## config.mk

```make
export PLATFORM = asap7
export DESIGN_NAME = sk_key_load_ctrl
export DESIGN_NICKNAME = d
export VERILOG_FILES = /design/src/rtl/sk_key_load_ctrl_pkg.sv /design/src/rtl/sk_key_load_ctrl_bank.sv /design/src/rtl/sk_key_load_ctrl.sv
export SDC_FILE = /design/constraint.sdc
export NUM_CORES = 1
export LEC_CHECK = 0
export ABC_CLOCK_PERIOD_IN_PS = 209
export BUFFER_PORTS_ARGS = -buffer_cell BUFx2_ASAP7_75t_R
export CAP_MARGIN = 10
export CORE_MARGIN = 1
export CORE_UTILIZATION = 52
export CORNER = BC
export CTS_BUF_LIST = BUFx4_ASAP7_75t_R BUFx8_ASAP7_75t_R
export CTS_CLUSTER_DIAMETER = 15
export DETAILED_ROUTE_END_ITERATION = 7
export PLACE_DENSITY = 0.8
export SLEW_MARGIN = 25
export SYNTH_ARGS = -nofsm -noshare
export SYNTH_HDL_FRONTEND = slang
export SYNTH_HIERARCHICAL = 1
export SYNTH_MINIMUM_KEEP_SIZE = 0
export SYNTH_SLANG_ARGS = --single-unit
```

## constraint.sdc

```tcl
# times in ps, capacitances in fF
create_clock -name blif_clk_net -period 209 [get_ports blif_clk_net]
set_clock_uncertainty 5 [all_clocks]
set_input_delay 10.45 -clock blif_clk_net [delete_from_list [all_inputs] [get_ports blif_clk_net]]
set_output_delay 10.45 -clock blif_clk_net [all_outputs]
set_load 5 [all_outputs]
```

## src/rtl/sk_key_load_ctrl_pkg.sv

```systemverilog
// ----------------------------------------------------------------------------
// sk_key_pkg
// Shared definitions for the sk key-load controller:
//   - controller state encoding
//   - default key / word widths
//   - nwords(): number of load-stream words making up one key
//   - params_ok(): parameter legality test used at elaboration time
// ----------------------------------------------------------------------------
package sk_key_pkg;

    typedef enum logic [2:0] {
        IDLE   = 3'd0,
        LOAD   = 3'd1,
        SETTLE = 3'd2,
        RUN    = 3'd3,
        ERR    = 3'd4
    } sk_state_e;

    localparam int SK_KEY_W_DEFAULT  = 128;
    localparam int SK_WORD_W_DEFAULT = 32;

    function automatic int nwords(input int key_w, input int word_w);
        return key_w / word_w;
    endfunction

    // Key must split into a whole number of words, and the core must see at
    // least one cycle of reset after the last word lands.
    function automatic bit params_ok(input int key_w, input int word_w,
                                     input int settle_cyc);
        return (word_w > 0) && (key_w >= word_w) && ((key_w % word_w) == 0)
               && (settle_cyc >= 1);
    endfunction

endpackage

```

## src/rtl/sk_key_load_ctrl_bank.sv

```systemverilog
// ----------------------------------------------------------------------------
// sk_key_bank
// Word-addressed key register. Holds the assembled KEY_W-bit key that drives
// the locked core's sk input.
// Ports:
//   blif_clk_net    clock
//   blif_reset_net  asynchronous active-low reset (key -> 0)
//   clr             synchronous zeroise, wins over a write
//   we              write enable for word idx
//   idx             word index; word 0 is the least significant word
//   wdata           word data
//   key             registered key
// ----------------------------------------------------------------------------
module sk_key_bank #(
    parameter int KEY_W  = 128,
    parameter int WORD_W = 32,
    parameter int IDX_W  = 2
) (
    input  logic              blif_clk_net,
    input  logic              blif_reset_net,
    input  logic              clr,
    input  logic              we,
    input  logic [IDX_W-1:0]  idx,
    input  logic [WORD_W-1:0] wdata,
    output logic [KEY_W-1:0]  key
);

    always_ff @(posedge blif_clk_net or negedge blif_reset_net) begin
        if (!blif_reset_net) begin
            key <= '0;
        end else if (clr) begin
            key <= '0;
        end else if (we) begin
            key[int'(idx) * WORD_W +: WORD_W] <= wdata;
        end
    end

endmodule

```

## src/rtl/sk_key_load_ctrl.sv

```systemverilog
// ----------------------------------------------------------------------------
// sk_key_load_ctrl
// Sequences loading of the locking key sk into a key-locked core. Key words
// arrive on a valid/ready stream, are assembled into a registered key bus, and
// the core is held in reset until the full key has been applied and a settle
// interval of SETTLE_CYC cycles has elapsed.
//
// Optional feature macro: SK_KEY_PARITY_CHECK_EN
//   Adds key_par_i (even parity of key_word_i). A parity mismatch on a
//   transfer zeroises the key and parks the controller in ERR (err_o=1) until
//   clear_i or reset. Without the macro the port is absent and err_o is 0.
//
// Ports:
//   blif_clk_net    clock
//   blif_reset_net  asynchronous active-low reset
//   load_start_i    pulse: start a key load (from IDLE or RUN)
//   clear_i         pulse: zeroise key, return to IDLE (highest priority)
//   key_word_i      key word data
//   key_valid_i     key word valid
//   key_par_i       even parity of key_word_i (parity build only)
//   key_ready_o     controller accepts a word (LOAD)
//   sk              applied key
//   core_reset_o    active-high reset to the locked core
//   key_loaded_o    key applied, core running (RUN)
//   busy_o          LOAD or SETTLE
//   err_o           sticky parity error (ERR)
// All outputs are registers or decodes of the state register only.
// ----------------------------------------------------------------------------
module sk_key_load_ctrl
    import sk_key_pkg::*;
#(
    parameter int KEY_W      = SK_KEY_W_DEFAULT,
    parameter int WORD_W     = SK_WORD_W_DEFAULT,
    parameter int SETTLE_CYC = 4
) (
    input  logic              blif_clk_net,
    input  logic              blif_reset_net,
    input  logic              load_start_i,
    input  logic              clear_i,
    input  logic [WORD_W-1:0] key_word_i,
    input  logic              key_valid_i,
`ifdef SK_KEY_PARITY_CHECK_EN
    input  logic              key_par_i,
`endif
    output logic              key_ready_o,
    output logic [KEY_W-1:0]  sk,
    output logic              core_reset_o,
    output logic              key_loaded_o,
    output logic              busy_o,
    output logic              err_o
);

    localparam int NWORDS = nwords(KEY_W, WORD_W);
    localparam int IDX_W  = (NWORDS > 1) ? $clog2(NWORDS) : 1;
    localparam int CNT_W  = $clog2(SETTLE_CYC + 1);

    localparam logic [IDX_W-1:0] LAST_IDX    = IDX_W'(NWORDS - 1);
    localparam logic [CNT_W-1:0] SETTLE_LAST = CNT_W'(SETTLE_CYC);

    if (!params_ok(KEY_W, WORD_W, SETTLE_CYC)) begin : g_param_check
        $error("sk_key_load_ctrl: KEY_W must be a multiple of WORD_W and SETTLE_CYC >= 1");
    end

    sk_state_e        state_q;
    sk_state_e        state_d;
    logic [IDX_W-1:0] word_cnt_q;
    logic [CNT_W-1:0] settle_cnt_q;
    logic             xfer;
    logic             par_bad;
    logic             bank_clr;
    logic             bank_we;

    assign xfer = key_valid_i && (state_q == LOAD);

`ifdef SK_KEY_PARITY_CHECK_EN
    assign par_bad = (key_par_i != ^key_word_i);
`else
    assign par_bad = 1'b0;
`endif

    always_ff @(posedge blif_clk_net or negedge blif_reset_net) begin
        if (!blif_reset_net) begin
            state_q <= IDLE;
        end else begin
            state_q <= state_d;
        end
    end

    // Next state and key-bank control. clear_i pre-empts everything,
    // including a word transfer on the same edge (that word is dropped).
    always_comb begin
        state_d  = state_q;
        bank_clr = 1'b0;
        bank_we  = 1'b0;
        if (clear_i) begin
            state_d  = IDLE;
            bank_clr = 1'b1;
        end else begin
            case (state_q)
                IDLE: begin
                    if (load_start_i) begin
                        state_d  = LOAD;
                        bank_clr = 1'b1;
                    end
                end
                LOAD: begin
                    if (xfer) begin
                        if (par_bad) begin
                            state_d  = ERR;
                            bank_clr = 1'b1;
                        end else begin
                            bank_we = 1'b1;
                            if (word_cnt_q == LAST_IDX) begin
                                state_d = SETTLE;
                            end
                        end
                    end
                end
                SETTLE: begin
                    if (settle_cnt_q == SETTLE_LAST) begin
                        state_d = RUN;
                    end
                end
                RUN: begin
                    // Reload: core goes back into reset and key is wiped on
                    // the same edge, so no partial key ever reaches a running core.
                    if (load_start_i) begin
                        state_d  = LOAD;
                        bank_clr = 1'b1;
                    end
                end
                ERR: begin
                    bank_clr = 1'b1;
                end
                default: begin
                    state_d  = IDLE;
                    bank_clr = 1'b1;
                end
            endcase
        end
    end

    // Word counter is parked at 0 outside LOAD, so every entry into LOAD
    // starts at word 0. Settle counter runs only while staying in SETTLE;
    // reaching SETTLE_LAST gives the SETTLE_CYC+1 edge release latency.
    always_ff @(posedge blif_clk_net or negedge blif_reset_net) begin
        if (!blif_reset_net) begin
            word_cnt_q   <= '0;
            settle_cnt_q <= '0;
        end else begin
            if (state_q != LOAD) begin
                word_cnt_q <= '0;
            end else if (bank_we) begin
                word_cnt_q <= word_cnt_q + 1'b1;
            end
            if ((state_q == SETTLE) && (state_d == SETTLE)) begin
                settle_cnt_q <= settle_cnt_q + 1'b1;
            end else begin
                settle_cnt_q <= '0;
            end
        end
    end

    sk_key_bank #(
        .KEY_W  (KEY_W),
        .WORD_W (WORD_W),
        .IDX_W  (IDX_W)
    ) u_bank (
        .blif_clk_net   (blif_clk_net),
        .blif_reset_net (blif_reset_net),
        .clr            (bank_clr),
        .we             (bank_we),
        .idx            (word_cnt_q),
        .wdata          (key_word_i),
        .key            (sk)
    );

    assign key_ready_o  = (state_q == LOAD);
    assign busy_o       = (state_q == LOAD) || (state_q == SETTLE);
    assign core_reset_o = (state_q != RUN);
    assign key_loaded_o = (state_q == RUN);

`ifdef SK_KEY_PARITY_CHECK_EN
    assign err_o = (state_q == ERR);
`else
    assign err_o = 1'b0;
`endif

endmodule

```

==> impl_metrics.yaml, run 1 <==
outcome:
  status: "complete, but fails checks"
  failed_checks: "negative setup slack"
clocking:
  numCtsBuffers: 17
  clkLatencyLatePin_ps: 57
  cts_tree: "done"
  h-tree-depth: 4
  clk_pin_slew_ps: 13
  clk_root_buffer_cell: "BUFx4"
  cts_num_sinks: 136
  cts_buffer_depth: 2
synthesis:
  synth_top_flop_cell: "DFFASRHQNx1"
  synthCells: 810
  avgSynthCellArea_um2: 0.1349
  synth-async-reset-ratio_pct: 100.0
  synth.cell_area_um2: 109.2
  ys_ff_latch: 136
  synth.distinct_cells: 33
  synth_largest_type_area_fraction_pct: 47.20
  netlist_top_cells_area: "DFFASRHQNx1 (47%), OAI21x1 (6.9%), INVx1 (6.9%)"
  netlist_top_cells_count: "INVx1 (172), DFFASRHQNx1 (136), NOR2x1 (67)"
  most_used_standard_cell_by_instance_count_after_synthesis: "INVx1"
  post_synth_top_area_cell: "DFFASRHQNx1"
  synth.yosys.seq_area_share_pct: 47.20
  yosysWarningCount: 33
sta:
  actual_transition_at_the_worst_max_transition_pin_ps: 106.4
  min_period_over_period_pct: 102.8
  post-route-min-period_ps: 214.9
  finalSetupViolCount: 63
  setup_slack_ps: -5.906
  grt_setup_unrepaired: "true"
  slew_headroom_pct: 66.74
  hold_violations: 0
  final-max-slew-violation-count: 0
  maxClockFrequency_mhz: 4653
  fin_setup_tns_ps: -184.6
critical_path:
  cp.buffers_inverters: 4
  worst-setup-path-type: "flop to flop"
  slowest_stage_delay_cp_ps: 48
  worst_setup_path_start_kind: "flop"
  worst-endpoint-required_ps: 246
  r2r_endpoint: "u_bank/key[83]"
  cp-end-kind: "flop"
  cp_top_family: "buffers and inverters"
  critical_path.reg2reg.startpoint: "state_q[1]"
  worst-r2r-setup-slack_ps: -6
  critPathArrivalTime_ps: 252
  worst_path_max_fanout: 21
  crit_top_cell: "BUFx6f"
  worst-r2r-cell-count: 8
  crit_path_cell_trace: "BUFx6f -> XOR2x2 -> OAI21x1 -> BUFx6f -> BUFx10 -> BUFx6f -> NOR2x1 -> AO21x1"
  crit_slowest_cell: "DFFASRHQNx1"
pwr:
  design_power_total_w: 0.001671
  power-per-cell-area_nw_per_um2: 11670
  worst_ir_drop_vdd_v: 0.005664
  power.leakage_nw: 77.07
drt:
  vias_per_cell: 6.828
  postRouteAntennaNets: 0
  drt-pass1-iter-count: 4
  route.vias.total: 9020
  finalWirelength_um: 2725
  initialDrtViolationCount: 200
  post_drt_wl_per_cell_um: 2.063
  post-route-drc-count: 0
global_routing:
  grt_max_degree: 47
  number_of_global_route_vias_before_repair: 8118
  grt.total_usage_pct: 11.91
  grt_pass1_wl_um: 4135
  globalRoute.totalOverflow: 0
worst_hold_path:
  hold_path.class: "input port to flop"
  worstHoldStart: "key_word_i[3]"
  hold-path-endpoint: "u_bank/key[35]"
  holdPathStages: 6
final_layout:
  layout.nets: 1239
  post_route_cells_drive_above_1_share_pct: 41.23
  layout-area-overhead-vs-synth_pct: 31.14
  layoutNonFillerInstCount: 1321
  diodes: 0
floorplan:
  placement_rows: 53
  floorplan.die_area_um2: 272.0
  placeableCoreArea_um2: 206.3
  num_io_pins: 170
  floorplan.initialDensity_pct: 52.94
  dieWidth_um: 16.49
  die_height_um: 16.49
placement:
  dp_hpwl_um: 1829
  post-place-cells: 1186
  place.gp.congestion: 0.5564
  pre_cts_slack_ps: -3.117
  place.port_buffers: 168
flow_run:
  maxcap_viol_count: 0
## where the power goes
part / internal, W / switching [W]
clock: 0.000461 / 0.000399
combinational: 0.000101 / 0.000168
sequential: 0.000539 / 0.00000370
## flip-flops by register name (all words and copies together) (netlist names)
register,count
state_q,3
word_cnt_q,2
settle_cnt_q,3
u_bank/key,128
## what timing repair did
| item | in CTS | in global routing |
|---|---|---|
| cloned | 4 | 2 |
| setup buffers | 7 | 2 |
| resized for setup | 10 | 24 |
| pin swaps | 1 | 5 |
| endpoints found under the hold margin | 183 | 4 |
| setup endpoints to repair | 81 | 111 |
| hold buffers | 84 | 4 |
## tightest hold or removal path, stage by stage
cell     delay [ps]
BUFx2            10
BUFx2            12
BUFx2            15
INVx1             8
OR4x1            13
OAI21x1           6
## cell usage in the layout (no fill, tap or decap), drive strengths merged
cell type,count
AO31,1
NOR2,67
OA31,1
BUF,333
AND3,7
AO21,33
OA21,33
TIELO,1
XOR2,2
OAI21,65
OR4,33
XNOR2,1
AND4,3
AND5,35
TIEHI,136
OR5,33
INV,186
AO32,1
NAND2,2
OR3,2
AND2,37
OR2,65
DFFASRHQN,136
OA211,2
## layout make-up
type                            instances  area (µm²)
Tie cell                              137       5.992
Inverter                              175       7.786
Tap cell                              106       3.091
Clock inverter                         11      0.8748
Timing Repair Buffer                  312       26.17
Sequential cell                       136       51.55
Clock buffer                           21       3.528
Fill cell                            1018       63.07
Multi-Input combinational cell        423       44.25
## kinds of logic after synthesis
group	Yosys count	share of synthesized area (%)
AO/OA/AOI/OAI	136	13.41
XOR/XNOR	3	0.4405
buffers and inverters	248	13.61
flip-flops	136	47.20
other	3	0.1201
AND/OR/NAND/NOR	284	25.21
## routing by layer
metal / vias to the layer above / track usage, % / wire [µm]
M7: - / 0 / 0
M6: 0 / 0 / 0
M5: 0 / 2.872 / 91
M4: 108 / 3.342 / 350
M3: 824 / 26.04 / 1421
M2: 4824 / 25.77 / 863
M1: 3264 / - / -
## worst max path at each step
stage	from	end	slack, ps	cells after the start
5_1_grt	state_q[1]	u_bank/key[50]	-6	7
4_1_cts	state_q[1]	u_bank/key[24]	-1	7
3_3_place_gp	state_q[1]	u_bank/key[94]	-2	7
2_1_floorplan	state_q[1]	u_bank/key[100]	-5	9
6_report	state_q[1]	u_bank/key[83]	-6	8
3_5_place_dp	state_q[1]	u_bank/key[92]	-3	7
## through the flow
step | hold WS (ps) | cell area (µm²) | util [%]
5_1_grt | -0.09357 | 143.2 | 69.43
3_3_place_gp | 15.53 | 128.4 | 62.21
4_1_cts | 0.003705 | 140.5 | 68.10
6_report | 1.110 | 143.2 | 69.43
3_5_place_dp | 15.00 | 128.4 | 62.21
2_1_floorplan | -11.45 | 115.4 | -
(Power assumes the default switching activity.)
==> run 2: changes to the inputs <==
Settings changed: GPL_TIMING_DRIVEN from default to 0.
==> impl_metrics.yaml, run 2 (same netlist as run 1, synthesis figures left out) <==
critical_path:
  cp-end-kind: "flop"
  critical_path.reg2reg.startpoint: "state_q[1]"
  r2r_endpoint: "u_bank/key[123]"
  crit_path_end: "u_bank/key[123]"
  worst_path_max_fanout: 8
  worst-endpoint-required_ps: 247
  worstSetupStartpoint: "state_q[1]"
  worst-r2r-setup-slack_ps: -16
  critPathArrivalTime_ps: 263
  worst-setup-path-type: "flop to flop"
  worst-r2r-cell-count: 9
  worst_setup_path_start_kind: "flop"
worst_hold_path:
  hold_path.class: "input port to async pin"
clocking:
  numCtsBuffers: 17
  clkLatencyLatePin_ps: 58
  h-tree-depth: 4
  clk_pin_slew_ps: 13
  cts_num_sinks: 136
  clk_root_buffer_cell: "BUFx4"
  cts_tree: "done"
  cts_buffer_depth: 2
drt:
  postRouteAntennaNets: 0
  finalWirelength_um: 2910
  drt-pass1-iter-count: 4
  m3RoutedLength_um: 1471
  route.vias.total: 9347
  vias_per_cell: 6.818
  m2_length_um: 948
  post-route-drc-count: 0
  post_drt_wl_per_cell_um: 2.123
  detailroute.wirelength.m4_um: 373
  initialDrtViolationCount: 306
final_layout:
  register_with_the_highest_flop_count: "u_bank/key"
  layout_commonest_cell: "BUFx2"
  layout-area-overhead-vs-synth_pct: 36.71
  largest_registers: "u_bank/key (128), settle_cnt_q (3), state_q (3)"
  fin_util_pct: 72.38
  largest_register_ff_count: 128
  mostFrequentLayoutCells: "BUFx2 (279), INVx1 (171), DFFASRHQNx1 (136), TIEHIx1 (136), NOR2x1 (66)"
  layout.nets: 1289
  diodes: 0
  post_route_cells_drive_above_1_share_pct: 43.16
  final_area_um2: 149.3
pwr:
  comb_power_share_pct: 16.4
  clock_share_of_power_pct: 51.7
  power.leakage_nw: 87.14
  design_power_total_w: 0.001702
  intPower_w: 0.001149
  power_frac_seq_pct: 31.9
  netSwitchingFraction_pct: 32.45
  worst_ir_drop_vdd_v: 0.005133
  power-per-cell-area_nw_per_um2: 11400
  p_sw_w: 0.0005522
placement:
  pre_cts_slack_ps: -19.43
  dp_hpwl_um: 1965
  place.port_buffers: 168
  placed_inst_area_um2: 131.5
  place.gp.congestion: 0.5602
floorplan:
  placement_rows: 53
  floorplan.die_area_um2: 272.0
  die_height_um: 16.49
  placeableCoreArea_um2: 206.3
  dieWidth_um: 16.49
  num_io_pins: 170
  floorplan.initialDensity_pct: 52.94
sta:
  grt_setup_unrepaired: "true"
  hold_violations: 0
  final-max-slew-violation-count: 0
  slew_headroom_pct: 61.65
  setup_slack_ps: -15.58
  min_period_over_period_pct: 107.5
  hold-worst-slack_ps: 0.4824
  actual_transition_at_the_worst_max_transition_pin_ps: 122.7
  finalSetupViolCount: 128
  post-route-min-period_ps: 224.6
  maxClockFrequency_mhz: 4453
outcome:
  failed_checks: "negative setup slack"
  status: "complete, but fails checks"
global_routing:
  number_of_global_route_vias_before_repair: 8423
  grt_max_degree: 60
  globalRoute.totalOverflow: 0
  grt_pass1_wl_um: 4306
  grt.total_usage_pct: 12.56
flow_run:
  maxcap_viol_count: 0
==> run 2: cell types whose count changed in the layout (fill, tap and decap cells not counted), sizes merged <==
cell  change
INV       -4
BUF      +54
==> run 2: layer usage <==
| metal | GRT usage, % | vias to the layer above | share of wire, % |
|---|---|---|---|
| M1 | - | 3364 | - |
| M2 | 28.16 | 4946 | 33 |
| M3 | 26.38 | 907 | 51 |
| M4 | 3.649 | 130 | 13 |
| M5 | 3.328 | 0 | 4.0 |
| M6 | 0 | 0 | 0 |
| M7 | 0 | - | 0 |
==> run 2: through the flow <==
step | instances | TNS (ps)
6_report | 1371 | -1503
5_1_grt | 1371 | -2071
4_1_cts | 1360 | -790.3
3_3_place_gp | 1218 | -1616
3_5_place_dp | 1220 | -1565
2_1_floorplan | 944 | -119.5
==> run 2: worst min-delay path by stage <==
stage	from	end	slack, ps
floorplan	blif_reset_net	settle_cnt_q[0]	-11
global placement	clear_i	state_q[2]	34
detailed placement	blif_reset_net	u_bank/key[25]	22
CTS	key_word_i[1]	u_bank/key[33]	0.04
global route	key_word_i[4]	u_bank/key[100]	0.6
finish	blif_reset_net	u_bank/key[50]	0.5
==> run 2: critical path: stages, from the launching register on <==
cell,delay [ps]
DFFASRHQNx1,42
BUFx6f,15
AND2x4,13
AND4x2,27
BUFx6f,16
AND3x4,23
BUFx12f,16
BUFx4f,16
AND2x2,15
OA21x2,15
==> run 2: layout make-up <==
| cell class | count | area, µm² |
|---|---|---|
| repair buffers | 290 | 22.83 |
| plain buffers | 72 | 9.419 |
| clock inverters | 7 | 0.5103 |
| inverters | 175 | 7.771 |
| multi-input cells | 423 | 44.15 |
| flip-flops and latches | 136 | 51.55 |
| well taps | 106 | 3.091 |
| clock buffers | 25 | 4.010 |
| tie cells | 137 | 5.992 |
| fillers | 1044 | 56.99 |
==> run 2: power groups by stage <==
| stage | registers [W] | logic (W) | clock network [W] |
|---|---|---|---|
| 2_1_floorplan | 0.000555 | 0.000134 | 0 |
| 3_3_place_gp | 0.000556 | 0.000200 | 0 |
| 3_5_place_dp | 0.000556 | 0.000206 | 0 |
| 4_1_cts | 0.000543 | 0.000258 | 0.000880 |
| 5_1_grt | 0.000542 | 0.000289 | 0.000909 |
| 6_report | 0.000543 | 0.000279 | 0.000880 |
==> run 2: timing repair <==
action	CTS	global route
pin swaps	49	29
hold endpoints to repair	181	1
hold buffers	93	1
setup endpoints to repair	126	131
setup buffers	7	3
cloned	8	8
resized for setup	73	55
==> run 3: changes to the inputs <==
Settings changed: CORE_UTILIZATION 52 to 51, PLACE_DENSITY 0.8 to 0.79, SYNTH_HIERARCHICAL 1 to default, SYNTH_MINIMUM_KEEP_SIZE 0 to default.
==> impl_metrics.yaml, run 3 <==
drt:
  route.vias.total: 8165
  finalWirelength_um: 2534
  drt-pass1-iter-count: 4
  m2_length_um: 852
  detailroute.wirelength.m4_um: 333
  m3RoutedLength_um: 1248
  vias_per_cell: 6.527
  post-route-drc-count: 0
  postRouteAntennaNets: 0
  post_drt_wl_per_cell_um: 2.026
  initialDrtViolationCount: 187
synthesis:
  netlist_top_cells_area: "DFFASRHQNx1 (52%), OA211x2 (8.3%), OA21x2 (6.3%)"
  netlist_top_cells_count: "INVx1 (137), DFFASRHQNx1 (136), OA211x2 (71)"
  post_synth_top_area_cell: "DFFASRHQNx1"
  yosysWarningCount: 1
  synth-async-reset-ratio_pct: 100.0
  avgSynthCellArea_um2: 0.1443
  synth_largest_type_area_fraction_pct: 51.92
  synth.yosys.seq_area_share_pct: 51.92
  synth_top_flop_cell: "DFFASRHQNx1"
  most_used_standard_cell_by_instance_count_after_synthesis: "INVx1"
  synth.cell_area_um2: 99.29
  synthCells: 688
  ys_ff_latch: 136
  synth.distinct_cells: 29
critical_path:
  worst_setup_path_start_kind: "flop"
  worst_path_max_fanout: 10
  critical_path.reg2reg.startpoint: "word_cnt_q[0]"
  worst-endpoint-required_ps: 246
  r2r_endpoint: "u_bank.key[6]"
  worst-r2r-cell-count: 7
  critPathArrivalTime_ps: 245
  cp-end-kind: "flop"
  worst-r2r-setup-slack_ps: 2
  worstSetupStartpoint: "word_cnt_q[0]"
  worst-setup-path-type: "flop to flop"
flow_run:
  maxcap_viol_count: 0
final_layout:
  register_with_the_highest_flop_count: "u_bank.key"
  post_route_cells_drive_above_1_share_pct: 51.00
  diodes: 0
  largest_registers: "u_bank.key (128), settle_cnt_q (3), state_q (3)"
  fill_cells: 979
  final_area_um2: 135.1
  layout-area-overhead-vs-synth_pct: 36.02
  fin_util_pct: 70.67
  mostFrequentLayoutCells: "BUFx2 (312), INVx1 (137), DFFASRHQNx1 (136), TIEHIx1 (136), OA211x2 (71)"
  largest_register_ff_count: 128
  layout.nets: 1173
  layout_commonest_cell: "BUFx2"
clocking:
  clk_root_buffer_cell: "BUFx4"
  h-tree-depth: 4
  numCtsBuffers: 17
  cts_buffer_depth: 2
  clk_pin_slew_ps: 13
  cts_tree: "done"
  clkLatencyLatePin_ps: 57
  cts_num_sinks: 136
global_routing:
  grt.total_usage_pct: 12.21
  number_of_global_route_vias_before_repair: 7417
  globalRoute.totalOverflow: 0
  grt_max_degree: 56
  grt_pass1_wl_um: 3862
placement:
  dp_hpwl_um: 1762
  place.gp.congestion: 0.5615
  place.port_buffers: 168
  placed_inst_area_um2: 121.1
floorplan:
  placeableCoreArea_um2: 191.1
  floorplan.die_area_um2: 254.5
  dieWidth_um: 15.95
  placement_rows: 51
  die_height_um: 15.95
  num_io_pins: 170
  floorplan.initialDensity_pct: 51.96
outcome:
  status: "finished, final reports clean"
worst_hold_path:
  worstHoldStart: "clear_i"
  holdPathStages: 6
  hold_path.class: "input port to flop"
  hold-path-endpoint: "state_q[0]"
pwr:
  power-per-cell-area_nw_per_um2: 12480
  power.leakage_nw: 75.01
  netSwitchingFraction_pct: 34.50
  power_frac_seq_pct: 33.4
  comb_power_share_pct: 16.1
  p_sw_w: 0.0005815
  clock_share_of_power_pct: 50.5
  intPower_w: 0.001104
  worst_ir_drop_vdd_v: 0.006179
sta:
  finalSetupViolCount: 0
  grt_setup_unrepaired: "true"
  slew_headroom_pct: 64.97
  hold_violations: 0
  final-max-slew-violation-count: 0
  maxClockFrequency_mhz: 4827
  post-route-min-period_ps: 207.2
  actual_transition_at_the_worst_max_transition_pin_ps: 112.1
  min_period_over_period_pct: 99.12
## run 3: cell count changes after synthesis, moves of 35 or more
cell     delta
OA211x2    +69
NOR2x1     -65
OR2x2      -65
OAI21x1    -64
AND3x1     +55
NAND2x1    +40
INVx1      -35
## run 3: power groups by stage
stage	clock (W)	sequential, W	combinational [W]
floorplan	0	0.000575	0.000139
global placement	0	0.000576	0.000214
detailed placement	0	0.000576	0.000220
CTS	0.000855	0.000563	0.000266
global route	0.000883	0.000562	0.000282
finish	0.000852	0.000562	0.000271
## run 3: how the worst max path moves through the flow
stage                                  to  slack [ps]  depth (start not counted)
after floorplan            u_bank.key[51]          19                          6
after global routing      u_bank.key[112]          -1                          6
after CTS                 u_bank.key[112]           3                          6
after global placement     u_bank.key[51]       -0.07                          6
after detailed placement   u_bank.key[51]          -2                          6
final                       u_bank.key[6]           2                          7
## run 3: kinds of logic after synthesis
family / Yosys count / synth area share, %
buffers and inverters: 193 / 12.70
AND/OR/NAND/NOR: 187 / 16.95
AO/OA/AOI/OAI: 167 / 17.84
flip-flops: 136 / 51.92
XOR/XNOR: 3 / 0.4993
other: 2 / 0.08811
## run 3: cell type report
cell class | count | area (µm²) | area share (%)
Multi-Input combinational cell | 357 | 35.04 | 25.94
Clock inverter | 13 | 1.531 | 1.134
Tie cell | 137 | 5.992 | 4.437
Inverter | 138 | 6.065 | 4.491
Sequential cell | 136 | 51.55 | 38.17
Tap cell | 102 | 2.974 | 2.202
Timing Repair Buffer | 294 | 22.06 | 16.33
Buffer | 55 | 6.590 | 4.880
Clock buffer | 19 | 3.251 | 2.407
## run 3: routing by layer
layer  global-route usage, %  share of wire [%]  vias to the layer above
M7                         0                  0                        -
M6                         0                  0                        0
M5                     3.244                3.9                        0
M4                     3.518                 13                      115
M3                     25.09                 49                      750
M2                     27.99                 34                     4332
M1                         -                  -                     2968
## run 3: critical path, cell delays in order, from the launching register on
cell and delay (ps):
DFFASRHQNx1 49, BUFx3 20, NAND2x1 8, OR4x1 28
BUFx4f 21, BUFx6f 21, NAND2x1 11, OA211x2 21
## run 3: what timing repair did
action / 4_1_cts / 5_1_grt
setup buffers: 2 / 1
pin swaps: 0 / 1
setup endpoints to repair: 20 / 30
hold buffers: 120 / 1
gates resized for setup: 0 / 2
hold endpoints to repair: 217 / 1
## run 3: stage by stage
step            power, W  setup TNS (ps)  hold WS, ps  setup slack (ps)  std cells
2_1_floorplan  0.0007146               0       -11.45             18.85        823
3_5_place_dp   0.0007967          -1.913        16.45            -1.908       1095
6_report        0.001686               0        4.261             1.845       1251
4_1_cts         0.001684               0       0.9886             2.530       1249
3_3_place_gp   0.0007902        -0.07326        17.11          -0.07326       1093
5_1_grt         0.001728          -4.420        2.133            -1.148       1251
